This design was run with a modified .lib file in place of the original IHP SG13G2 PDK's. Gate delays, capacitances and power were changed (see the excerpt below), so these are not the results of the original IHP SG13G2. The PDK's .lef, .gds and wire RC files are unchanged.

### config.mk
export PLATFORM = ihp-sg13g2
export DESIGN_NAME = mul_div_unit
export DESIGN_NICKNAME = d
export VERILOG_FILES = /design/src/rtl/mul_div_unit_pkg.sv /design/src/rtl/mul_div_unit_step.sv /design/src/rtl/mul_div_unit.sv
export SDC_FILE = /design/constraint.sdc
export NUM_CORES = 1
export LEC_CHECK = 0
export BUFFER_PORTS_ARGS = -buffer_cell sg13g2_buf_2
export CORE_MARGIN = 24
export CORE_UTILIZATION = 30
export DETAILED_ROUTE_END_ITERATION = 8
export LIB_FILES = /design/modified/sg13g2_stdcell_typ_1p20V_25C.lib
export MAX_ROUTING_LAYER = Metal4
export PLACE_DENSITY_LB_ADDON = 0.12
export SKIP_LAST_GASP = 1
export SYNTH_ARGS = -nofsm -noshare
export SYNTH_HDL_FRONTEND = slang
export SYNTH_SLANG_ARGS = --single-unit
### constraint.sdc
create_clock -name clk -period 9 [get_ports clk]
set_clock_uncertainty 0.15 [all_clocks]
set_input_delay 1.8 -clock clk [delete_from_list [all_inputs] [get_ports clk]]
set_output_delay 1.8 -clock clk [all_outputs]
set_load 0.05 [all_outputs]
### src/rtl/mul_div_unit_pkg.sv
// Shared M-extension definitions: op codes, FSM states and op-class decode helpers.
package mul_div_unit_pkg;

    localparam int XLEN = 32;
    localparam int ITER = 32;

    localparam logic [7:0] MD_MUL    = 8'h20;
    localparam logic [7:0] MD_MULH   = 8'h21;
    localparam logic [7:0] MD_MULHSU = 8'h22;
    localparam logic [7:0] MD_MULHU  = 8'h23;
    localparam logic [7:0] MD_DIV    = 8'h24;
    localparam logic [7:0] MD_DIVU   = 8'h25;
    localparam logic [7:0] MD_REM    = 8'h26;
    localparam logic [7:0] MD_REMU   = 8'h27;

    typedef enum logic [1:0] {
        ST_IDLE = 2'd0,
        ST_CALC = 2'd1,
        ST_FIX  = 2'd2,
        ST_DONE = 2'd3
    } md_state_e;

    function automatic logic md_legal(input logic [7:0] m);
        return m[7:3] == 5'b00100;
    endfunction

    function automatic logic md_is_div(input logic [7:0] m);
        return md_legal(m) && m[2];
    endfunction

    function automatic logic md_is_rem(input logic [7:0] m);
        return md_legal(m) && m[2] && m[1];
    endfunction

    function automatic logic md_sgn_a(input logic [7:0] m);
        return m == MD_MUL || m == MD_MULH || m == MD_MULHSU || m == MD_DIV || m == MD_REM;
    endfunction

    function automatic logic md_sgn_b(input logic [7:0] m);
        return m == MD_MUL || m == MD_MULH || m == MD_DIV || m == MD_REM;
    endfunction

endpackage

### src/rtl/mul_div_unit_step.sv
// One radix-2 iteration: right-shifting add for multiply, restoring subtract for divide.
module mul_div_unit_step (
    input  logic        is_div,
    input  logic [63:0] acc,
    input  logic [31:0] opnd,
    output logic [63:0] acc_nxt
);
    logic [32:0] sum;
    logic [33:0] diff;

    always_comb begin
        // multiply: acc = {partial hi, remaining multiplier bits}; divide: acc = {rem, quot}
        sum  = {1'b0, acc[63:32]} + (acc[0] ? {1'b0, opnd} : 33'd0);
        diff = {1'b0, acc[63:31]} - {2'b00, opnd};
        if (is_div)
            acc_nxt = diff[33] ? {acc[62:0], 1'b0} : {diff[31:0], acc[30:0], 1'b1};
        else
            acc_nxt = {sum, acc[31:1]};
    end
endmodule

### src/rtl/mul_div_unit.sv
// Iterative RV32M multiply/divide unit: magnitude datapath for 32 steps, sign fix-up, one-cycle done.
module mul_div_unit
    import mul_div_unit_pkg::*;
(
    input  logic        clk,
    input  logic        rst,
    input  logic        start,
    input  logic [7:0]  mode_sel,
    input  logic [31:0] num1,
    input  logic [31:0] num2,
    output logic        busy,
    output logic        done,
    output logic [31:0] mul_dout,
    output logic        error
);
    md_state_e   state_q, state_d;
    logic [4:0]  counter_q, counter_d;
    logic [63:0] acc_q, acc_d;
    logic [31:0] opnd_b_q, opnd_b_d;
    logic        neg_res_q, neg_res_d;
    logic [7:0]  mode_q, mode_d;
    logic [31:0] mul_dout_q, mul_dout_d;
    logic        done_q, done_d;
    logic        error_q, error_d;

    logic        a_neg, b_neg;
    logic [31:0] a_mag, b_mag;
    logic [63:0] step_acc, prod;
    logic [31:0] quot, remv;

    assign a_neg = md_sgn_a(mode_sel) && num1[31];
    assign b_neg = md_sgn_b(mode_sel) && num2[31];
    assign a_mag = a_neg ? (32'd0 - num1) : num1;
    assign b_mag = b_neg ? (32'd0 - num2) : num2;

    assign prod = neg_res_q ? (64'd0 - acc_q) : acc_q;
    assign quot = neg_res_q ? (32'd0 - acc_q[31:0]) : acc_q[31:0];
    assign remv = neg_res_q ? (32'd0 - acc_q[63:32]) : acc_q[63:32];

    mul_div_unit_step u_step (
        .is_div  (md_is_div(mode_q)),
        .acc     (acc_q),
        .opnd    (opnd_b_q),
        .acc_nxt (step_acc)
    );

    always_comb begin
        state_d    = state_q;
        counter_d  = counter_q;
        acc_d      = acc_q;
        opnd_b_d   = opnd_b_q;
        neg_res_d  = neg_res_q;
        mode_d     = mode_q;
        mul_dout_d = mul_dout_q;
        done_d     = 1'b0;
        error_d    = 1'b0;
        case (state_q)
            ST_IDLE: if (start) begin
                mode_d = mode_sel;
                if (!md_legal(mode_sel)) begin
                    mul_dout_d = 32'd0;
                    error_d    = 1'b1;
                    done_d     = 1'b1;
                    state_d    = ST_DONE;
                end else if (md_is_div(mode_sel) && num2 == 32'd0) begin
                    mul_dout_d = md_is_rem(mode_sel) ? num1 : 32'hFFFF_FFFF;
                    done_d     = 1'b1;
                    state_d    = ST_DONE;
                end else if (md_is_div(mode_sel) && md_sgn_a(mode_sel) &&
                             num1 == 32'h8000_0000 && num2 == 32'hFFFF_FFFF) begin
                    mul_dout_d = md_is_rem(mode_sel) ? 32'd0 : 32'h8000_0000;
                    done_d     = 1'b1;
                    state_d    = ST_DONE;
                end else begin
                    // divide iterates on the dividend, multiply on the multiplier
                    if (md_is_div(mode_sel)) begin
                        acc_d     = {32'd0, a_mag};
                        opnd_b_d  = b_mag;
                        neg_res_d = md_is_rem(mode_sel) ? a_neg : (a_neg ^ b_neg);
                    end else begin
                        acc_d     = {32'd0, b_mag};
                        opnd_b_d  = a_mag;
                        neg_res_d = a_neg ^ b_neg;
                    end
                    counter_d = 5'd31;
                    state_d   = ST_CALC;
                end
            end
            ST_CALC: begin
                acc_d = step_acc;
                if (counter_q == 5'd0)
                    state_d = ST_FIX;
                else
                    counter_d = counter_q - 5'd1;
            end
            ST_FIX: begin
                case (mode_q)
                    MD_MUL:                       mul_dout_d = prod[31:0];
                    MD_MULH, MD_MULHSU, MD_MULHU: mul_dout_d = prod[63:32];
                    MD_DIV, MD_DIVU:              mul_dout_d = quot;
                    MD_REM, MD_REMU:              mul_dout_d = remv;
                    default:                      mul_dout_d = 32'd0;
                endcase
                done_d  = 1'b1;
                state_d = ST_DONE;
            end
            ST_DONE: state_d = ST_IDLE;
            default: state_d = ST_IDLE;
        endcase
    end

    always_ff @(posedge clk) begin
        if (rst) begin
            state_q    <= ST_IDLE;
            counter_q  <= 5'd0;
            acc_q      <= 64'd0;
            opnd_b_q   <= 32'd0;
            neg_res_q  <= 1'b0;
            mode_q     <= 8'd0;
            mul_dout_q <= 32'd0;
            done_q     <= 1'b0;
            error_q    <= 1'b0;
        end else begin
            state_q    <= state_d;
            counter_q  <= counter_d;
            acc_q      <= acc_d;
            opnd_b_q   <= opnd_b_d;
            neg_res_q  <= neg_res_d;
            mode_q     <= mode_d;
            mul_dout_q <= mul_dout_d;
            done_q     <= done_d;
            error_q    <= error_d;
        end
    end

    assign busy     = state_q != ST_IDLE;
    assign done     = done_q;
    assign error    = error_q;
    assign mul_dout = mul_dout_q;

endmodule

### ihp-sg13g2_excerpts/config.mk
# From ihp-sg13g2/config.mk (excerpt)
# A value set with ?= is a default, which the design's own settings replace.
export DONT_USE_CELLS += \
sg13g2_lgcp_1 \
sg13g2_sighold \
sg13g2_slgcp_1 \
sg13g2_dfrbp_2
export MIN_ROUTING_LAYER    ?= Metal2
export MAX_ROUTING_LAYER    ?= Metal5
### ihp-sg13g2_excerpts/tech.lef
# From ihp-sg13g2/lef/sg13g2_tech.lef (excerpt)
LAYER Metal2
  TYPE ROUTING ;
  DIRECTION VERTICAL ;
  PITCH 0.48 ;
  WIDTH 0.20 ;
END Metal2
LAYER Metal3
  TYPE ROUTING ;
  DIRECTION HORIZONTAL ;
  PITCH 0.42 ;
  WIDTH 0.20 ;
END Metal3
LAYER Metal4
  TYPE ROUTING ;
  DIRECTION VERTICAL ;
  PITCH 0.48 ;
  WIDTH 0.20 ;
END Metal4
LAYER Metal5
  TYPE ROUTING ;
  DIRECTION HORIZONTAL ;
  PITCH 0.42 ;
  WIDTH 0.20 ;
END Metal5
# From ihp-sg13g2/lef/sg13g2_stdcell.lef (excerpt)
SITE CoreSite
  CLASS CORE ;
  SIZE 0.48 BY 3.78 ;
END CoreSite
### ihp-sg13g2_excerpts/setRC.tcl
# From ihp-sg13g2/setRC.tcl (excerpt)
# Resistance in kohm and capacitance in pF, per um of wire. Final timing uses extracted values instead.
set_layer_rc -layer Metal2 -resistance 2.53519E-03 -capacitance 1.69121E-04
set_layer_rc -layer Metal3 -resistance 1.54329E-03 -capacitance 1.82832E-04
set_layer_rc -layer Metal4 -resistance 6.31424E-04 -capacitance 1.66454E-04
set_layer_rc -layer Metal5 -resistance 6.84051E-04 -capacitance 8.57431E-05
set_wire_rc -signal -resistance 2.07259E-03 -capacitance 1.73072E-04
set_wire_rc -clock -resistance 2.48603E-03 -capacitance 1.44812E-04
### ihp-sg13g2_excerpts/modified/cells.lib
/* modified .lib (not the original values) */
/* Excerpt of the modified library that the flow read. Cells: for some kinds of gate, the type with
   the most total area after synthesis of run 1. Some cells of the worst setup path after layout of
   run 1 are included. Delay tables are given for some arcs of that path, cut to the rows and
   columns near its slews and loads. Where several tables fit an arc's edges, the slowest sets its
   delay; tables that set no delay on this path are left out. Further tables are examples, with
   their first few index points only. Everything else is left out. */
/* /design/modified/sg13g2_stdcell_typ_1p20V_25C.lib (modified) */
library (sg13g2_stdcell_typ_1p20V_25C) {
  delay_model : table_lookup;
  capacitive_load_unit (1,pf);
  leakage_power_unit : "1pW";
  time_unit : "1ns";
  voltage_unit : "1V";
  nom_voltage : 1.2;
  power_lut_template (POWER_7x7ds1) {
    variable_1 : input_transition_time;
    variable_2 : total_output_net_capacitance;
  }
  lu_table_template (TIMING_DELAY_7x7ds1) {
    variable_1 : input_net_transition;
    variable_2 : total_output_net_capacitance;
  }
  power_lut_template (passive_POWER_7x1ds1) {
    variable_1 : input_transition_time;
  }
  cell (sg13g2_a21o_2) {
    area : 14.5152;
    pin (X) {
      direction : "output";
      function : "((A1*A2)+B1)";
      timing () {
        related_pin : "A2";
        timing_sense : positive_unate;
        timing_type : combinational;
        when : "!B1";
        cell_rise (TIMING_DELAY_7x7ds1) {
          index_1 ("0.0966, 0.174");
          index_2 ("0.001, 0.0468, 0.078");
          values ( \
            "0.186234, 0.303144, 0.369351", \
            "0.224583, 0.343594, 0.410071" \
          );
        }
      }
    }
    pin (A1) {
      direction : "input";
      capacitance : 0.00263784;
    }
    pin (A2) {
      direction : "input";
      capacitance : 0.00263207;
    }
    pin (B1) {
      direction : "input";
      capacitance : 0.00250116;
    }
  }
  cell (sg13g2_a21oi_1) {
    area : 9.072;
    cell_leakage_power : 75.5548;
    pin (Y) {
      direction : "output";
      function : "!((A1*A2)+B1)";
      internal_power () {
        related_pin : "B1";
        rise_power (POWER_7x7ds1) {
          index_1 ("0.0186, 0.0966, 0.174");
          index_2 ("0.001, 0.0234, 0.039");
          values ( \
            "0.00187406, 0.00224798, 0.00221348", \
            "0.00182439, 0.00204001, 0.00208015", \
            "0.00195308, 0.00197604, 0.00202576" \
          );
        }
      }
    }
    pin (A1) {
      direction : "input";
      capacitance : 0.00274267;
    }
    pin (A2) {
      direction : "input";
      capacitance : 0.00277504;
    }
    pin (B1) {
      direction : "input";
      capacitance : 0.00261924;
    }
  }
  cell (sg13g2_and2_1) {
    area : 9.072;
    cell_leakage_power : 93.5748;
    pin (X) {
      direction : "output";
      function : "(A*B)";
      timing () {
        related_pin : "A";
        timing_sense : positive_unate;
        timing_type : combinational;
        cell_rise (TIMING_DELAY_7x7ds1) {
          index_1 ("0.0186, 0.0966");
          index_2 ("0.001, 0.0234");
          values ( \
            "0.0775681, 0.158046", \
            "0.11523, 0.196847" \
          );
        }
      }
    }
    pin (A) {
      direction : "input";
      capacitance : 0.00211032;
    }
    pin (B) {
      direction : "input";
      capacitance : 0.00210498;
    }
  }
  cell (sg13g2_buf_1) {
    area : 7.2576;
    cell_leakage_power : 95.9758;
    pin (X) {
      direction : "output";
      function : "A";
    }
    pin (A) {
      direction : "input";
      capacitance : 0.00224076;
    }
  }
  cell (sg13g2_buf_2) {
    area : 9.072;
    pin (X) {
      direction : "output";
      function : "A";
      timing () {
        related_pin : "A";
        timing_sense : positive_unate;
        timing_type : combinational;
        cell_fall (TIMING_DELAY_7x7ds1) {
          index_1 ("0.0186, 0.0966");
          index_2 ("0.001, 0.0468, 0.078");
          values ( \
            "0.0879087, 0.176498, 0.227097", \
            "0.140153, 0.230615, 0.281336" \
          );
        }
      }
    }
    pin (A) {
      direction : "input";
      capacitance : 0.00259307;
    }
  }
  cell (sg13g2_dfrbpq_1) {
    area : 48.9888;
    cell_leakage_power : 306.31;
    pin (Q) {
      direction : "output";
      function : "IQ";
      timing () {
        related_pin : "CLK";
        timing_sense : non_unate;
        timing_type : rising_edge;
        cell_rise (TIMING_DELAY_7x7ds1) {
          index_1 ("0.0186, 0.0966");
          index_2 ("0.001, 0.0234");
          values ( \
            "0.215711, 0.305747", \
            "0.267559, 0.358389" \
          );
        }
      }
    }
    pin (CLK) {
      direction : "input";
      capacitance : 0.00246502;
      internal_power () {
        rise_power (passive_POWER_7x1ds1) {
          index_1 ("0.0186, 0.0966");
          values ( \
            "0.0109363, 0.0105539" \
          );
        }
      }
    }
    pin (D) {
      direction : "input";
      capacitance : 0.00126346;
    }
    pin (RESET_B) {
      direction : "input";
      capacitance : 0.00452713;
    }
    ff (IQ,IQN) {
      clear : "RESET_B'";
      clocked_on : "CLK";
      next_state : "D";
    }
  }
  cell (sg13g2_inv_1) {
    area : 5.4432;
    cell_leakage_power : 27.0914;
    pin (Y) {
      direction : "output";
      function : "!(A)";
      timing () {
        related_pin : "A";
        timing_sense : negative_unate;
        timing_type : combinational;
        cell_rise (TIMING_DELAY_7x7ds1) {
          index_1 ("0.0186, 0.0966");
          index_2 ("0.001, 0.0234");
          values ( \
            "0.0207703, 0.0857459", \
            "0.0402317, 0.128653" \
          );
        }
      }
    }
    pin (A) {
      direction : "input";
      capacitance : 0.00255203;
    }
  }
  cell (sg13g2_mux2_1) {
    area : 18.144;
    cell_leakage_power : 110.853;
    pin (X) {
      direction : "output";
      function : "(!S*A0)+(S*A1)";
      timing () {
        related_pin : "A0";
        timing_sense : positive_unate;
        timing_type : combinational;
        cell_rise (TIMING_DELAY_7x7ds1) {
          index_1 ("0.0186, 0.0966");
          index_2 ("0.001, 0.0234");
          values ( \
            "0.119754, 0.2268", \
            "0.173586, 0.281136" \
          );
        }
      }
    }
    pin (A0) {
      direction : "input";
      capacitance : 0.00328105;
    }
    pin (A1) {
      direction : "input";
      capacitance : 0.00340384;
    }
    pin (S) {
      direction : "input";
      capacitance : 0.00595937;
    }
  }
  cell (sg13g2_nand2_1) {
    area : 7.2576;
    cell_leakage_power : 48.7474;
    pin (Y) {
      direction : "output";
      function : "!(A*B)";
      internal_power () {
        related_pin : "B";
        rise_power (POWER_7x7ds1) {
          index_1 ("0.0186, 0.0966, 0.174");
          index_2 ("0.001, 0.0234, 0.039");
          values ( \
            "0.0015537, 0.00167122, 0.00165156", \
            "0.00143219, 0.00156279, 0.00156693", \
            "0.00152486, 0.00151367, 0.00154323" \
          );
        }
      }
    }
    pin (A) {
      direction : "input";
      capacitance : 0.00242418;
    }
    pin (B) {
      direction : "input";
      capacitance : 0.00250162;
    }
  }
  cell (sg13g2_nand2b_2) {
    area : 14.5152;
    pin (Y) {
      direction : "output";
      function : "!(!A_N*B)";
      timing () {
        related_pin : "B";
        timing_sense : negative_unate;
        timing_type : combinational;
        cell_fall (TIMING_DELAY_7x7ds1) {
          index_1 ("0.0966, 0.174");
          index_2 ("0.001, 0.0468");
          values ( \
            "0.0674823, 0.236823", \
            "0.0837383, 0.286694" \
          );
        }
      }
    }
    pin (A_N) {
      direction : "input";
      capacitance : 0.00184773;
    }
    pin (B) {
      direction : "input";
      capacitance : 0.00471715;
    }
  }
  cell (sg13g2_nor2_1) {
    area : 7.2576;
    cell_leakage_power : 32.3402;
    pin (Y) {
      direction : "output";
      function : "!(A+B)";
    }
    pin (A) {
      direction : "input";
      capacitance : 0.00310149;
    }
    pin (B) {
      direction : "input";
      capacitance : 0.00297744;
    }
  }
  cell (sg13g2_nor4_2) {
    area : 21.7728;
    pin (Y) {
      direction : "output";
      function : "!(A+B+C+D)";
      timing () {
        related_pin : "C";
        timing_sense : negative_unate;
        timing_type : combinational;
        cell_rise (TIMING_DELAY_7x7ds1) {
          index_1 ("0.0966, 0.174, 0.3294, 0.6408");
          index_2 ("0.001, 0.0468, 0.078");
          values ( \
            "0.130136, 0.443671, 0.652721", \
            "0.14812, 0.471116, 0.680436", \
            "0.173915, 0.526728, 0.738013", \
            "0.208077, 0.627392, 0.85101" \
          );
        }
      }
    }
    pin (A) {
      direction : "input";
      capacitance : 0.00587406;
    }
    pin (B) {
      direction : "input";
      capacitance : 0.0058315;
    }
    pin (C) {
      direction : "input";
      capacitance : 0.0057855;
    }
    pin (D) {
      direction : "input";
      capacitance : 0.00564465;
    }
  }
  cell (sg13g2_o21ai_1) {
    area : 9.072;
    cell_leakage_power : 97.5128;
    pin (Y) {
      direction : "output";
      function : "!((A1+A2)*B1)";
      timing () {
        related_pin : "A1";
        timing_sense : negative_unate;
        timing_type : combinational;
        cell_fall (TIMING_DELAY_7x7ds1) {
          index_1 ("0.174, 0.3294, 0.6408");
          index_2 ("0.001, 0.0234");
          values ( \
            "0.10247, 0.23518", \
            "0.127076, 0.290186", \
            "0.156855, 0.374442" \
          );
        }
      }
    }
    pin (A1) {
      direction : "input";
      capacitance : 0.00367499;
    }
    pin (A2) {
      direction : "input";
      capacitance : 0.00364125;
    }
    pin (B1) {
      direction : "input";
      capacitance : 0.0034985;
    }
  }
  cell (sg13g2_or2_1) {
    area : 9.072;
    cell_leakage_power : 59.7454;
    pin (X) {
      direction : "output";
      function : "(A+B)";
    }
    pin (A) {
      direction : "input";
      capacitance : 0.00249344;
    }
    pin (B) {
      direction : "input";
      capacitance : 0.00232009;
    }
  }
  cell (sg13g2_or4_1) {
    area : 14.5152;
    pin (X) {
      direction : "output";
      function : "(A+B+C+D)";
      timing () {
        related_pin : "C";
        timing_sense : positive_unate;
        timing_type : combinational;
        cell_fall (TIMING_DELAY_7x7ds1) {
          index_1 ("0.0966, 0.174, 0.3294, 0.6408");
          index_2 ("0.0234, 0.039");
          values ( \
            "0.474543, 0.545306", \
            "0.512317, 0.583166", \
            "0.57518, 0.647161", \
            "0.669751, 0.743775" \
          );
        }
      }
    }
    pin (A) {
      direction : "input";
      capacitance : 0.00261373;
    }
    pin (B) {
      direction : "input";
      capacitance : 0.00252212;
    }
    pin (C) {
      direction : "input";
      capacitance : 0.00248903;
    }
    pin (D) {
      direction : "input";
      capacitance : 0.00240611;
    }
  }
  cell (sg13g2_tiehi) {
    area : 7.2576;
    cell_leakage_power : 37.743;
    pin (L_HI) {
      direction : "output";
      function : "1";
    }
  }
  cell (sg13g2_xnor2_1) {
    area : 14.5152;
    cell_leakage_power : 95.4358;
    pin (Y) {
      direction : "output";
      function : "!(A^B)";
      timing () {
        related_pin : "A";
        timing_sense : non_unate;
        timing_type : combinational;
        cell_rise (TIMING_DELAY_7x7ds1) {
          index_1 ("0.0186, 0.0966, 0.174");
          index_2 ("0.001, 0.0234");
          values ( \
            "0.0734347, 0.25166", \
            "0.110616, 0.295087", \
            "0.133714, 0.332595" \
          );
        }
      }
    }
    pin (A) {
      direction : "input";
      capacitance : 0.00601532;
    }
    pin (B) {
      direction : "input";
      capacitance : 0.00544449;
    }
  }
}
(results with the modified .lib)
== Word level (Yosys, flattened, before mapping) ==
Index checks and enable logic that the tools add are counted.
Cells by class
  add/subtract/negate cells: 8
  eq/ne operators: 27
  muxes and demuxes: 43
  bitwise logic cells: 5
  reduce and logical (&&, ||, !) cells: 31
Operators with widths (count)
  $mux W64: 7
  $mux W32: 13
  $pmux W32 S4: 1
  $pmux W64 S2: 1
  $sub A1 B32 Y32 const A: 4
  $eq A8 B6 Y1 const B: 13
  $eq A32 B32 Y1 const B: 2
  $pmux W32 S2: 1
  $sub A1 B64 Y64 const A: 1
  $sub A33 B32 Y34: 1
  $add A32 B33 Y33: 1
  $logic_not A32 Y1: 1
  $mux W5: 5
  $ne A2 B2 Y1 const B: 6
  $eq A5 B3 Y1 const B: 2
  $mux W2: 5
  $pmux W5 S2: 1
  $reduce_and A5 Y1: 2
  $logic_and A1 B1 Y1: 9
  $pmux W2 S4: 1
  $mux W1: 7
  $logic_or A1 B1 Y1: 6
  $reduce_and A6 Y1: 1
  $reduce_bool A2 Y1: 3
  other kinds (13): 20
Word-level totals
  flip-flop bits (word level): 146
  output and inout port bits: 35

== Longest topological paths before layout ==
Gate-level depths: netlist of run 1.
  depth after elaboration: 13
  gate-level depth with buffers: 22
  gate-level depth less buffers: 14

== By module ==
Synthesis of run 1 repeated with hierarchy kept, for this count alone.
Second synthesis, totals
  cell total of the unflattened synthesis: 2452
  area, all modules: 29953.8 sq um
Modules (own cells, without submodules)
  mul_div_unit: instances 1, cells an instance 1522, area an instance 20369.3 sq um, seq. area each 7152.4 sq um
  mul_div_unit_step: instances 1, cells an instance 930, area an instance 9584.5 sq um, seq. area each 0.0 sq um

== Least setup slack after synthesis of run 1 ==
OpenSTA, ideal clock, no wires.
  path kind: input -> register
  from: in num2[0]
  to: reg acc_q[63]
  data arrival time: 4.771 ns
  required time: 8.683 ns
  setup slack: 3.912 ns
  stages: 18
  path buffers: 4
  cells stage by stage: buf_8 -> or4_1 -> nor4_2 -> nand2b_2 -> nor4_2 -> nand3b_1 -> buf_4 -> or4_1 -> buf_4 -> nor4_2 -> o21ai_1 -> nand3_1 -> a21oi_2 -> buf_8 -> a21oi_2 -> inv_2 -> a221oi_1 -> or2_1
Between the ends
  longest elaborated chain between the ends: 4
  elaborated cells on any way between the ends: 7
Ends and longest elaborated chain
  start, declared: line mul_div_unit.sv:10  | input logic [31:0] num2,
  $eq A32 B32 Y1 or $logic_not A32 Y1 (tied branches): line mul_div_unit.sv:70, mul_div_unit.sv:65
  $logic_and A1 B1 Y1 (on tied branches): line mul_div_unit.sv:70, mul_div_unit.sv:65
  $ne A2 B2 Y1 (no source line)
  $reduce_and A5 Y1 (no source line) (*)
  end signal, assigned: line mul_div_unit.sv:116  | acc_q <= 64'd0;
  end signal, assigned: line mul_div_unit.sv:126  | acc_q <= acc_d;
  end, declared: line mul_div_unit.sv:18  | logic [63:0] acc_q, acc_d;
Mark *: on every way between the ends. The rest lies on a longest branch, timed or not.
A chain may end at the register's enable or synchronous reset.

== Worst setup path in the final report of run 1 ==
  from: in num2[0]
  to: reg acc_q[39]
The elaborated chain is that of the path after synthesis.

== Use of the excerpt's cells after synthesis of run 1 ==
Instances and area
  dfrbpq_1: count 146, total area 7152.4 sq um
  a21oi_1: count 323, total area 2930.3 sq um
  nand2_1: count 368, total area 2670.8 sq um
  o21ai_1: count 265, total area 2404.1 sq um
  xnor2_1: count 146, total area 2119.2 sq um
  nor2_1: count 282, total area 2046.6 sq um
  buf_1: count 229, total area 1662.0 sq um
  buf_2: count 82, total area 743.9 sq um
  inv_1: count 87, total area 473.6 sq um
  and2_1: count 50, total area 453.6 sq um
  or2_1: count 38, total area 344.7 sq um
  nor4_2: count 8, total area 174.2 sq um
  or4_1: count 12, total area 174.2 sq um
  mux2_1: count 7, total area 127.0 sq um
  nand2b_2: count 2, total area 29.0 sq um
  a21o_2: count 1, total area 14.5 sq um
  tiehi: count 1, total area 7.3 sq um
  types not in the excerpt (21): count 661, total area 7848.6 sq um
  all cells: count 2708, total area 31375.9 sq um

== Slew, load and delay along the final worst setup path of run 1 ==
Extracted parasitics: loads include the wires, and delays are computed at the effective capacitance, not at the whole load.
Launch
  path kind: input -> register
  input arrival: 1.8000 ns
Arcs
  buf_2: arc A->X, edge in and out fall->fall, wire delay to the input 0.0000 ns, input transition 0.0001 ns, fanout 6, output load 0.0238 pF, cell delay 0.1192 ns
  or4_1: arc A->X, edge in and out fall->fall, wire delay to the input 0.0002 ns, input transition 0.0686 ns, fanout 3, output load 0.0230 pF, cell delay 0.4900 ns
  nor4_2: arc C->Y, edge in and out fall->rise, wire delay to the input 0.0009 ns, input transition 0.1786 ns, fanout 2, output load 0.0097 pF, cell delay 0.2106 ns
  nand2b_2: arc B->Y, edge in and out rise->fall, wire delay to the input 0.0001 ns, input transition 0.1727 ns, fanout 3, output load 0.0168 pF, cell delay 0.1530 ns
  nor4_2: arc C->Y, edge in and out fall->rise, wire delay to the input 0.0002 ns, input transition 0.1167 ns, fanout 3, output load 0.0150 pF, cell delay 0.2310 ns
  nand3b_1: arc B->Y, edge in and out rise->fall, wire delay to the input 0.0003 ns, input transition 0.2090 ns, fanout 5, output load 0.0244 pF, cell delay 0.3826 ns
  or4_1: arc C->X, edge in and out fall->fall, wire delay to the input 0.0005 ns, input transition 0.3231 ns, fanout 7, output load 0.0356 pF, cell delay 0.6285 ns
  nor4_2: arc C->Y, edge in and out fall->rise, wire delay to the input 0.0009 ns, input transition 0.2432 ns, fanout 3, output load 0.0142 pF, cell delay 0.2566 ns
  o21ai_1: arc A1->Y, edge in and out rise->fall, wire delay to the input 0.0001 ns, input transition 0.2178 ns, fanout 4, output load 0.0233 pF, cell delay 0.2496 ns
  nand3_1: arc C->Y, edge in and out fall->rise, wire delay to the input 0.0006 ns, input transition 0.1905 ns, fanout 2, output load 0.0105 pF, cell delay 0.1720 ns
  a21o_2: arc A2->X, edge in and out rise->rise, wire delay to the input 0.0001 ns, input transition 0.1248 ns, fanout 6, output load 0.0304 pF, cell delay 0.2755 ns
  buf_1: arc A->X, edge in and out rise->rise, wire delay to the input 0.0007 ns, input transition 0.1161 ns, fanout 6, output load 0.0219 pF, cell delay 0.2162 ns
  buf_1: arc A->X, edge in and out rise->rise, wire delay to the input 0.0001 ns, input transition 0.1399 ns, fanout 8, output load 0.0615 pF, cell delay 0.3835 ns
  buf_1: arc A->X, edge in and out rise->rise, wire delay to the input 0.0036 ns, input transition 0.3670 ns, fanout 8, output load 0.0411 pF, cell delay 0.3701 ns
  nand2_1: arc B->Y, edge in and out rise->fall, wire delay to the input 0.0013 ns, input transition 0.2499 ns, fanout 1, output load 0.0032 pF, cell delay 0.1341 ns
  a21oi_1: arc A2->Y, edge in and out fall->rise, wire delay to the input 0.0000 ns, input transition 0.0877 ns, fanout 1, output load 0.0028 pF, cell delay 0.1366 ns
At the end point
  data arrival time: 6.2187 ns
  required time: 9.1047 ns
  setup slack: 2.8861 ns

(results with the modified .lib)
==> results of run 1 <==
where the power goes:
group | switching (mW) | internal [mW]
Clock | 0.301 | 0.654
Combinational | 0.221 | 0.0924
Sequential | 0.0271 | 0.911
critical path, cell delays in order:
cell	delay (ns)
buf_2	0.12
or4_1	0.49
nor4_2	0.21
nand2b_2	0.15
nor4_2	0.23
nand3b_1	0.38
or4_1	0.63
nor4_2	0.26
o21ai_1	0.25
nand3_1	0.17
a21o_2	0.28
buf_1	0.22
buf_1	0.38
buf_1	0.37
nand2_1	0.13
a21oi_1	0.14
area by class of cell:
class / count / share of cell area (%)
clock buffers: 63 / 6.93
multi-input cells: 2094 / 59.3
flip-flops and latches: 146 / 21.1
inverters: 90 / 1.46
tie cells: 146 / 3.12
repair buffers: 354 / 8.16
state kept, by name, indices dropped and copies added (netlist names):
register   cells
acc_q         64
counter_q      5
done           1
error          1
mode_q         8
mul_dout      32
neg_res_q      1
opnd_b_q      32
state_q        2
cells in the final DEF (no fill, tap or decap), types with 38 or more instances in the layout:
| cell | count |
|---|---|
| xnor2_1 | 146 |
| nand3_1 | 95 |
| a22oi_1 | 62 |
| nor2_1 | 282 |
| inv_1 | 87 |
| or2_1 | 38 |
| buf_1 | 245 |
| and2_1 | 50 |
| xor2_1 | 60 |
| o21ai_1 | 265 |
| nand2b_1 | 60 |
| buf_16 | 49 |
| a21oi_1 | 323 |
| nand2_1 | 368 |
| buf_2 | 123 |
| nor3_1 | 60 |
| dfrbpq_1 | 146 |
| a221oi_1 | 68 |
| nor2b_1 | 45 |
| tiehi | 146 |
cell families after synthesis:
family          share of synthesized area [%]
flops                                    22.8
compound gates                           23.4
simple gates                             30.7
other cells                            0.0231
mux                                     0.405
buf+inv                                  13.1
xor+xnor                                 9.53
layer usage:
layer / share of wire [%] / wire, um
Metal5: 0 / 0
Metal4: 3.7 / 3550
Metal3: 48 / 46400
Metal2: 48 / 45800
through the flow:
| stage | std cells | instance area, sq um |
|---|---|---|
| after floorplan | 2853 | 32400 |
| after global routing | 2893 | 33900 |
| after global placement | 2830 | 31600 |
| after CTS | 2893 | 33900 |
| after detailed placement | 2830 | 31600 |
| final | 2893 | 33900 |
worst min path at each step:
| stage | endpoint | depth (start not counted) | from | slack (ns) |
|---|---|---|---|---|
| after floorplan | mode_q[4] | 2 | mode_q[4] | 0.25 |
| after global placement | mul_dout[0] | 2 | mul_dout[0] | 0.25 |
| after detailed placement | mul_dout[0] | 2 | mul_dout[0] | 0.26 |
| after CTS | mul_dout[0] | 2 | mul_dout[0] | 0.27 |
| after global routing | mul_dout[0] | 2 | mul_dout[0] | 0.29 |
| final | mul_dout[0] | 2 | mul_dout[0] | 0.27 |
==> out/results.tsv, run 1 <==
metric	value	unit
area of the multi-input gates	20100	sq um
commonest register cell after synthesis	dfrbpq_1	
FF+latch area	7150	sq um
GR Overflow Total	0	
violated checks	fanout limit	
final hold viol count	0	
die height	371	um
startpoint types	input pin	
setup TNS	0	ns
Rows	84	
Post-route DRC	0	
largest net degree at the start of global routing	17	
setup ws final	2.89	ns
root buffer cell	buf_16	
Synth area leaders	dfrbpq_1 23%, a21oi_1 9.3%, nand2_1 8.5%	
routability-driven placement congestion ratio	0.632	
Critical R2R Launch	acc_q[50]	
initial core utilization	30.6	%
fraction of layout cells with a size suffix above 1	6.77	%
area of the core	103000	sq um
Antenna Nets Post-Route	0	
Core Util, Final	33.1	%
FF+latch count, synth	146	
CP arrival	6.22	ns
First-pass DRT Iterations	5	
wirelength, routed	95700	um
pre-CTS setup slack	2.42	ns
Avg Cell Area, Syn	11.6	sq um
commonest cells in the netlist	368 x nand2_1, 323 x a21oi_1, 282 x nor2_1, 265 x o21ai_1, 229 x buf_1	
clk slew on worst S/H paths	0.03	ns
synth unique cells	38	
DR WL/cell	33.1	um
power consumption	2.21	mW
Antenna diodes	0	
Ports	110	
area leader, netlist	dfrbpq_1	
hpwl dp	79700	um
WS Path Type	in -> reg	
Syn Inst Count	2708	
area grow syn2layout	8.13	%
first-pass GRT wire length	140000	um
Top Usage Layer GRT	Metal2	
maximum vdd ir drop	1360	uV
Max Fclk	164	MHz
Final min period	6.11	ns
HP Class	reg -> reg	
die width	371	um
MaxCap Viol Count	0	
Metal4 usage in global routing	0.349	%
endpoints failing setup	0	
DR iter-0 viols	1006	
vias in the first global route	18500	
period utilization	67.9	%
worst-margin pin slew	1.16	ns
Post-CTS Hold Buffers	0	
unrepaired setup endpoints after global routing	no	
CP required	9.10	ns
antenna violations before repair	0	
Leakage	2860	nW
max-fanout violation count	1	
synth warn	1	
die area	138000	sq um
Reg2Reg Setup Slack	3.09	ns
Cell Pwr Density	65.1	nW/um^2
status	complete, but fails checks	
Critical Path Source	num2[0]	
htree depth	5	
register area share after synthesis	22.8	%
DR vias/cell	6.40	
Num CTS Buffers	49	
CTS resizes	0	
Synth top area share	22.8	%
number of vias in the routed layout	18500	
Max FO, Critical Path	8	
Worst slew margin	53.6	%
Metal3 GRT Util	15.7	%
Hold WS	0.271	ns
Metal2 global-route usage	20.3	%
clock sinks	146	
CP endpoint kind	register	
Mapped Area	31400	sq um
crit path to	acc_q[39]	
I/O Buffers	109	
Reg-to-Reg End	acc_q[61]	
postcts setup bufs	0	
Total Nets Final	2956	
Tot GR Track Use	12.4	%
CTS tree	done	
n_taps	0	
Worst Reg-to-Reg Cells	16	
CTS Buffer Depth	3	
Layout fillers	7058	
Skew-Pair Late Insertion Delay	0.47	ns
Final Max Slew Viols	0	
cell with the most instances after synthesis	nand2_1	
Power figures use the tool's default switching activity.
==> run 2: changes to the inputs <==
--- a/config.mk
+++ b/config.mk
@@ -5,6 +5,7 @@
 export SDC_FILE = /design/constraint.sdc
 export NUM_CORES = 1
 export LEC_CHECK = 0
+export ABC_AREA = 1
 export BUFFER_PORTS_ARGS = -buffer_cell sg13g2_buf_2
 export CORE_MARGIN = 24
 export CORE_UTILIZATION = 30
==> constraint.sdc (replaced) <==
create_clock -name clk -period 5.4 [get_ports clk]
set_clock_uncertainty 0.15 [all_clocks]
set_input_delay 1.08 -clock clk [delete_from_list [all_inputs] [get_ports clk]]
set_output_delay 1.08 -clock clk [all_outputs]
set_load 0.05 [all_outputs]
(results with the modified .lib)
==> run 2 against run 1 <==
The run still ends with fanout limit unresolved. Clock power up 67%. Global-route usage down 0.89 points. Critical path depth up 18. First-iteration DRC count down 19%. Sequential power up 67%. Die area down 4.9%. Critical endpoint is now mul_dout[5]. Largest power group unchanged.
==> out/results.tsv, run 2 <==
metric	value	unit	change
status	complete, but fails checks		unchanged
violated checks	fanout limit		unchanged
Core Util, Final	33.8	%	was 33.1%
Final Max Slew Viols	0		unchanged
Avg Cell Area, Syn	11.9	sq um	was 11.6 sq um
clk slew on worst S/H paths	0.03	ns	about the same
FF+latch count, synth	146		unchanged
commonest cells after routing, fill and taps aside	489 x nor2_1, 305 x o21ai_1, 295 x a21oi_1		was 368 x nand2_1, 323 x a21oi_1, 282 x nor2_1
Synth top area share	24.2	%	was 22.8%
synth unique cells	40		was 38
hold wc startpoint	mode_q[5]		was mul_dout[0]
Final min period	5.07	ns	
worst-margin pin slew	0.509	ns	was 1.16 ns
max reg flops	64		unchanged
Cell Pwr Density	117	nW/um^2	was 65.1 nW/um^2
Post-route DRC	0		unchanged
fin area	32900	sq um	was 33900 sq um
hpwl dp	71500	um	was 79700 um
Num CTS Buffers	49		unchanged
I/O Buffers	109		unchanged
register name with the most flops	acc_q		unchanged
commonest register cell after synthesis	dfrbpq_1		unchanged
Critical R2R Launch	acc_q[0]		was acc_q[50]
wirelength, routed	85000	um	was 95700 um
startpoint types	register		was input pin
Worst Reg-to-Reg Cells	34		was 16
DR iter-0 viols	814		was 1006
largest net degree at the start of global routing	17		unchanged
Antenna Nets Post-Route	0		unchanged
Synth area leaders	dfrbpq_1 24%, nor2_1 12%, o21ai_1 9.3%		was dfrbpq_1 23%, a21oi_1 9.3%, nand2_1 8.5%
FF+latch area	7160	sq um	was 7150 sq um
WS Path Type	reg -> reg		was in -> reg
number of vias in the routed layout	17000		was 18500
final hold viol count	0		unchanged
area grow syn2layout	11.2	%	was 8.13%
Syn Inst Count	2489		was 2708
Rows	82		was 84
Ports	110		unchanged
Layout fillers	6737		was 7058
HP Class	reg -> reg		unchanged
max-fanout violation count	1		unchanged
most common cell after layout, fill and taps aside	nor2_1		was nand2_1
antenna violations before repair	0		unchanged
DR vias/cell	5.93		was 6.40
clock sinks	146		unchanged
DR WL/cell	29.6	um	was 33.1 um
CP required	5.53	ns	was 9.10 ns
Tot GR Track Use	11.5	%	was 12.4%
commonest cells in the netlist	491 x nor2_1, 305 x o21ai_1, 296 x a21oi_1, 214 x inv_1, 173 x nor3_1		was 368 x nand2_1, 323 x a21oi_1, 282 x nor2_1, 265 x o21ai_1, 229 x buf_1
Total Nets Final	2936		was 2956
Worst slew margin	79.7	%	was 53.6%
Skew-Pair Late Insertion Delay	0.47	ns	about the same
CP arrival	5.20	ns	was 6.22 ns
First-pass DRT Iterations	5		unchanged
Antenna diodes	0		unchanged
slowest stage delay, CP	0.33	ns	was 0.63 ns
die area	131000	sq um	was 138000 sq um
htree depth	5		unchanged
die width	362	um	was 371 um
Hold EP	mode_q[5]		was mul_dout[0]
CP endpoint kind	register		unchanged
CTS Buffer Depth	3		unchanged
die height	362	um	was 371 um
area of the core	97300	sq um	was 103000 sq um
period utilization	93.9	%	
Worst path most repeated cell	nand2_2		
n_taps	0		unchanged
Mapped Area	29600	sq um	was 31400 sq um
vias in the first global route	17600		was 18500
CP max-delay cell	a221oi_1		was or4_1
cell with the most instances after synthesis	nor2_1		was nand2_1
root buffer cell	buf_16		unchanged
CTS tree	done		unchanged
area leader, netlist	dfrbpq_1		unchanged
initial core utilization	30.4	%	was 30.6%
area of the multi-input gates	17300	sq um	was 20100 sq um
Placed Area	30300	sq um	was 31600 sq um
maximum vdd ir drop	2630	uV	was 1360 uV
Min-Delay Path Depth	2		unchanged
endpoints failing setup	0		unchanged
Max FO, Critical Path	8		unchanged
register area share after synthesis	24.2	%	was 22.8%
synth warn	1		unchanged
GR Overflow Total	0		unchanged
Leakage	2690	nW	was 2860 nW
Max Fclk	197	MHz	
Hold WS	0.258	ns	was 0.271 ns
first-pass GRT wire length	125000	um	was 140000 um
MaxCap Viol Count	0		unchanged
routability-driven placement congestion ratio	0.675		was 0.632
Reg2Reg Setup Slack	0.33	ns	was 3.09 ns
Reg-to-Reg End	mul_dout[5]		was acc_q[61]
fraction of layout cells with a size suffix above 1	14.2	%	was 6.77%
==> run 2: how the worst max path moves through the flow <==
stage	start	to	slack, ns	cells past startpoint
floorplan	num1[0]	acc_q[14]	0.39	33
global placement	num2[0]	mul_dout[4]	-0.11	33
detailed placement	num1[1]	mul_dout[4]	-0.15	28
CTS	acc_q[2]	mul_dout[4]	0.03	35
global route	acc_q[0]	mul_dout[4]	-0.07	35
finish	acc_q[0]	mul_dout[5]	0.33	34
==> run 2: timing repair <==
action	in CTS	in global routing
hold buffers	0	0
setup endpoints to repair	0	63
resized for setup	0	26
setup buffers	0	22
==> run 2: area by class of cell <==
class / count / area share, %
Clock buffer: 63 / 7.14
Inverter: 254 / 4.71
Multi-Input combinational cell: 1886 / 52.7
Sequential cell: 146 / 21.7
Tie cell: 146 / 3.22
Timing Repair Buffer: 378 / 10.5
==> run 2: cells by family (layout without fill, tap and decap cells) <==
logic type | Yosys count | count (layout) | share of synthesized area, %
AND/OR/NAND/NOR | 1118 | 1118 | 32.0
AO/OA/AOI/OAI | 666 | 666 | 21.2
multiplexers | 2 | 2 | 0.123
flip-flops | 146 | 146 | 24.2
XOR/XNOR | 100 | 100 | 4.90
buffers and inverters | 456 | 695 | 17.5
other | 1 | 146 | 0.0245
==> run 2: through the flow <==
stage               power (mW)  TNS [ns]  instances  setup slack, ns
floorplan                 2.09         0       2634            0.385
detailed placement        2.25    -0.178       2789           -0.146
CTS                       3.85         0       2852           0.0259
global placement          2.25    -0.112       2789           -0.112
global route              4.01    -0.195       2873          -0.0685
finish                    3.86         0       2873            0.331
==> run 2: worst max-delay path, delay by kind of cell (launching register included) <==
family | cells | cell delay [ns]
compound gates | 3 | 0.59
buf+inv | 4 | 0.49
flops | 1 | 0.27
simple gates | 27 | 3.39
==> run 2: layer usage <==
layer | global-route usage (%) | share of wire, % | vias up | wire length [um]
Metal2 | 17.8 | 47 | 7918 | 39700
Metal3 | 15.6 | 51 | 271 | 43400
Metal1 | - | - | 8853 | -
Metal5 | - | 0 | - | 0
Metal4 | 0.112 | 2.2 | 0 | 1870
==> run 2: where the power goes <==
part / switching [mW] / internal [mW]
registers: 0.0356 / 1.53
clock network: 0.506 / 1.09
logic: 0.459 / 0.235
==> run 3: changes to the inputs <==
--- a/config.mk
+++ b/config.mk
@@ -5,7 +5,6 @@
 export SDC_FILE = /design/constraint.sdc
 export NUM_CORES = 1
 export LEC_CHECK = 0
-export ABC_AREA = 1
 export BUFFER_PORTS_ARGS = -buffer_cell sg13g2_buf_2
 export CORE_MARGIN = 24
 export CORE_UTILIZATION = 30
(results with the modified .lib)
==> run 3 against run 2 <==
The run still ends with fanout limit unresolved. Maximum frequency rose by 3.9%. First-iteration DRC count rose by 48%. Sequential share of layout area fell by 0.87 points. Combinational power fell by 24%. Sequential power barely moved. Largest cell class unchanged. Register-to-register slack improved by 0.19 ns.
==> out/results.tsv, run 3 (same netlist as run 1, synthesis figures left out) <==
metric	value	unit	change
antenna violations before repair	0		unchanged
Max Fclk	205	MHz	was 197 MHz
crit path cell chain	nor2b_1, a221oi_1, nand2b_1, nand3_1, a21o_1, nand2_1, a221oi_1, nor4_1, o21ai_1, a22oi_1, buf_1, buf_1, a21o_1, nand3_1, a22oi_1, nand3_1		
Ports	110		unchanged
Min-Delay Path Depth	2		unchanged
Tot GR Track Use	12.4	%	was 11.5%
n_taps	0		unchanged
CTS tree	done		unchanged
routability-driven placement congestion ratio	0.623		was 0.675
switching pwr	0.910	mW	was 1.00 mW
Internal	2.77	mW	was 2.86 mW
violated checks	fanout limit		unchanged
area grow syn2layout	9.26	%	was 11.2%
Final min period	4.88	ns	was 5.07 ns
die area	138000	sq um	was 131000 sq um
Antenna diodes	0		unchanged
DR iter-0 viols	1208		was 814
maximum vdd ir drop	3830	uV	was 2630 uV
status	complete, but fails checks		unchanged
vias in the first global route	18600		was 17600
Antenna Nets Post-Route	0		unchanged
First-pass DRT Iterations	5		unchanged
Max FO, Critical Path	6		was 8
Reg2Reg Setup Slack	0.52	ns	was 0.33 ns
wirelength, routed	96500	um	was 85000 um
Top Usage Layer GRT	Metal2		unchanged
slowest stage delay, CP	0.48	ns	was 0.33 ns
Skew-Pair Late Insertion Delay	0.47	ns	about the same
Rows	84		was 82
Leakage	2850	nW	was 2690 nW
GR Overflow Total	0		unchanged
HP Class	reg -> reg		unchanged
CP endpoint kind	register		unchanged
sw frac	24.7	%	was 25.9%
Post-route DRC	0		unchanged
CP max-delay cell	dfrbpq_1		was a221oi_1
Final Max Slew Viols	0		unchanged
unrepaired setup endpoints after global routing	no		
CP arrival	5.01	ns	was 5.20 ns
endpoints failing setup	0		unchanged
max-fanout violation count	1		unchanged
DR vias/cell	6.42		was 5.93
CP required	5.53	ns	about the same
Metal2 global-route usage	21.1	%	was 17.8%
hpwl dp	80800	um	was 71500 um
Cell Pwr Density	107	nW/um^2	was 117 nW/um^2
die width	371	um	was 362 um
area of the core	103000	sq um	was 97300 sq um
clock sinks	146		unchanged
most common cell after layout, fill and taps aside	nand2_1		was nor2_1
Worst slew margin	70.7	%	was 79.7%
largest net degree at the start of global routing	17		unchanged
Worst path most repeated cell	nand3_1		was nand2_2
Total Nets Final	2995		was 2936
Reg-to-Reg End	acc_q[61]		was mul_dout[5]
root buffer cell	buf_16		unchanged
final hold viol count	0		unchanged
Gate power share	14.3	%	was 18.0%
first-pass GRT wire length	141000	um	was 125000 um
Hold EP	mode_q[5]		unchanged
commonest cells after routing, fill and taps aside	368 x nand2_1, 323 x a21oi_1, 282 x nor2_1		was 489 x nor2_1, 305 x o21ai_1, 295 x a21oi_1
Metal4 usage in global routing	0.318	%	was 0.112%
htree depth	5		unchanged
Num CTS Buffers	49		unchanged
fraction of layout cells with a size suffix above 1	7.20	%	was 14.2%
die height	371	um	was 362 um
CTS Buffer Depth	3		unchanged
WS Path Type	reg -> reg		unchanged
I/O Buffers	109		unchanged
setup TNS	0	ns	unchanged
max reg flops	64		unchanged
startpoint types	register		unchanged
hold wc startpoint	mode_q[5]		unchanged
Core Util, Final	33.4	%	was 33.8%
sequential share of power	42.5	%	was 40.7%
MaxCap Viol Count	0		unchanged
DR WL/cell	32.9	um	was 29.6 um
number of vias in the routed layout	18800		was 17000
Metal3 GRT Util	15.2	%	was 15.6%
Critical R2R Launch	acc_q[31]		was acc_q[0]
Worst Reg-to-Reg Cells	16		was 34
worst-margin pin slew	0.735	ns	was 0.509 ns
Critical Path Source	acc_q[31]		was acc_q[0]
clk slew on worst S/H paths	0.03	ns	about the same
clock power share	43.2	%	was 41.4%
register name with the most flops	acc_q		unchanged
period utilization	90.4	%	was 93.9%
initial core utilization	30.6	%	was 30.4%
power consumption	3.68	mW	was 3.86 mW
[run 3: through the flow]
step,instance area (sq um),instances,setup WS [ns],hold slack (ns)
after detailed placement,31900,2868,0.239,0.280
after global routing,34300,2932,0.0864,0.312
after CTS,34300,2931,0.416,0.292
after floorplan,32400,2853,1.03,0.246
after global placement,31900,2868,0.253,0.274
final,34300,2932,0.519,0.292
[run 3: layout make-up]
class / count / area [sq um]
timing repair buffer: 393 / 3120
multi-input combinational: 2094 / 20100
tie: 146 / 1060
sequential: 146 / 7150
clock buffer: 63 / 2350
fill: 7074 / 68300
inverter: 90 / 495
[run 3: what timing repair did]
action	CTS	global route
gates resized for setup	0	0
hold buffers	0	0
setup buffers	0	1
setup endpoints to repair	0	1
[run 3: worst max path at each step]
stage	to	slack (ns)
after floorplan	acc_q[63]	1.03
after global placement	acc_q[28]	0.25
after detailed placement	acc_q[27]	0.24
after CTS	acc_q[61]	0.42
after global routing	acc_q[40]	0.09
final	acc_q[61]	0.52
[run 3: critical path: cells and delay by family (launching register included)]
kind            cells  cell delay (ns)
compound gates      7             1.98
buf+inv             2             0.62
flops               1             0.48
simple gates        7             1.46
[run 3: routing by layer]
layer / share of wire, % / wire length, um
Metal5: 0 / 0
Metal3: 47 / 45000
Metal2: 49 / 47200
Metal4: 4.5 / 4300
[run 3: power groups by stage]
stage | Clock [mW] | Sequential (mW) | Combinational, mW
after CTS | 1.61 | 1.57 | 0.525
final | 1.59 | 1.56 | 0.526
after global placement | 0 | 1.58 | 0.520
after floorplan | 0 | 1.59 | 0.372
after global routing | 1.66 | 1.57 | 0.584
after detailed placement | 0 | 1.58 | 0.523
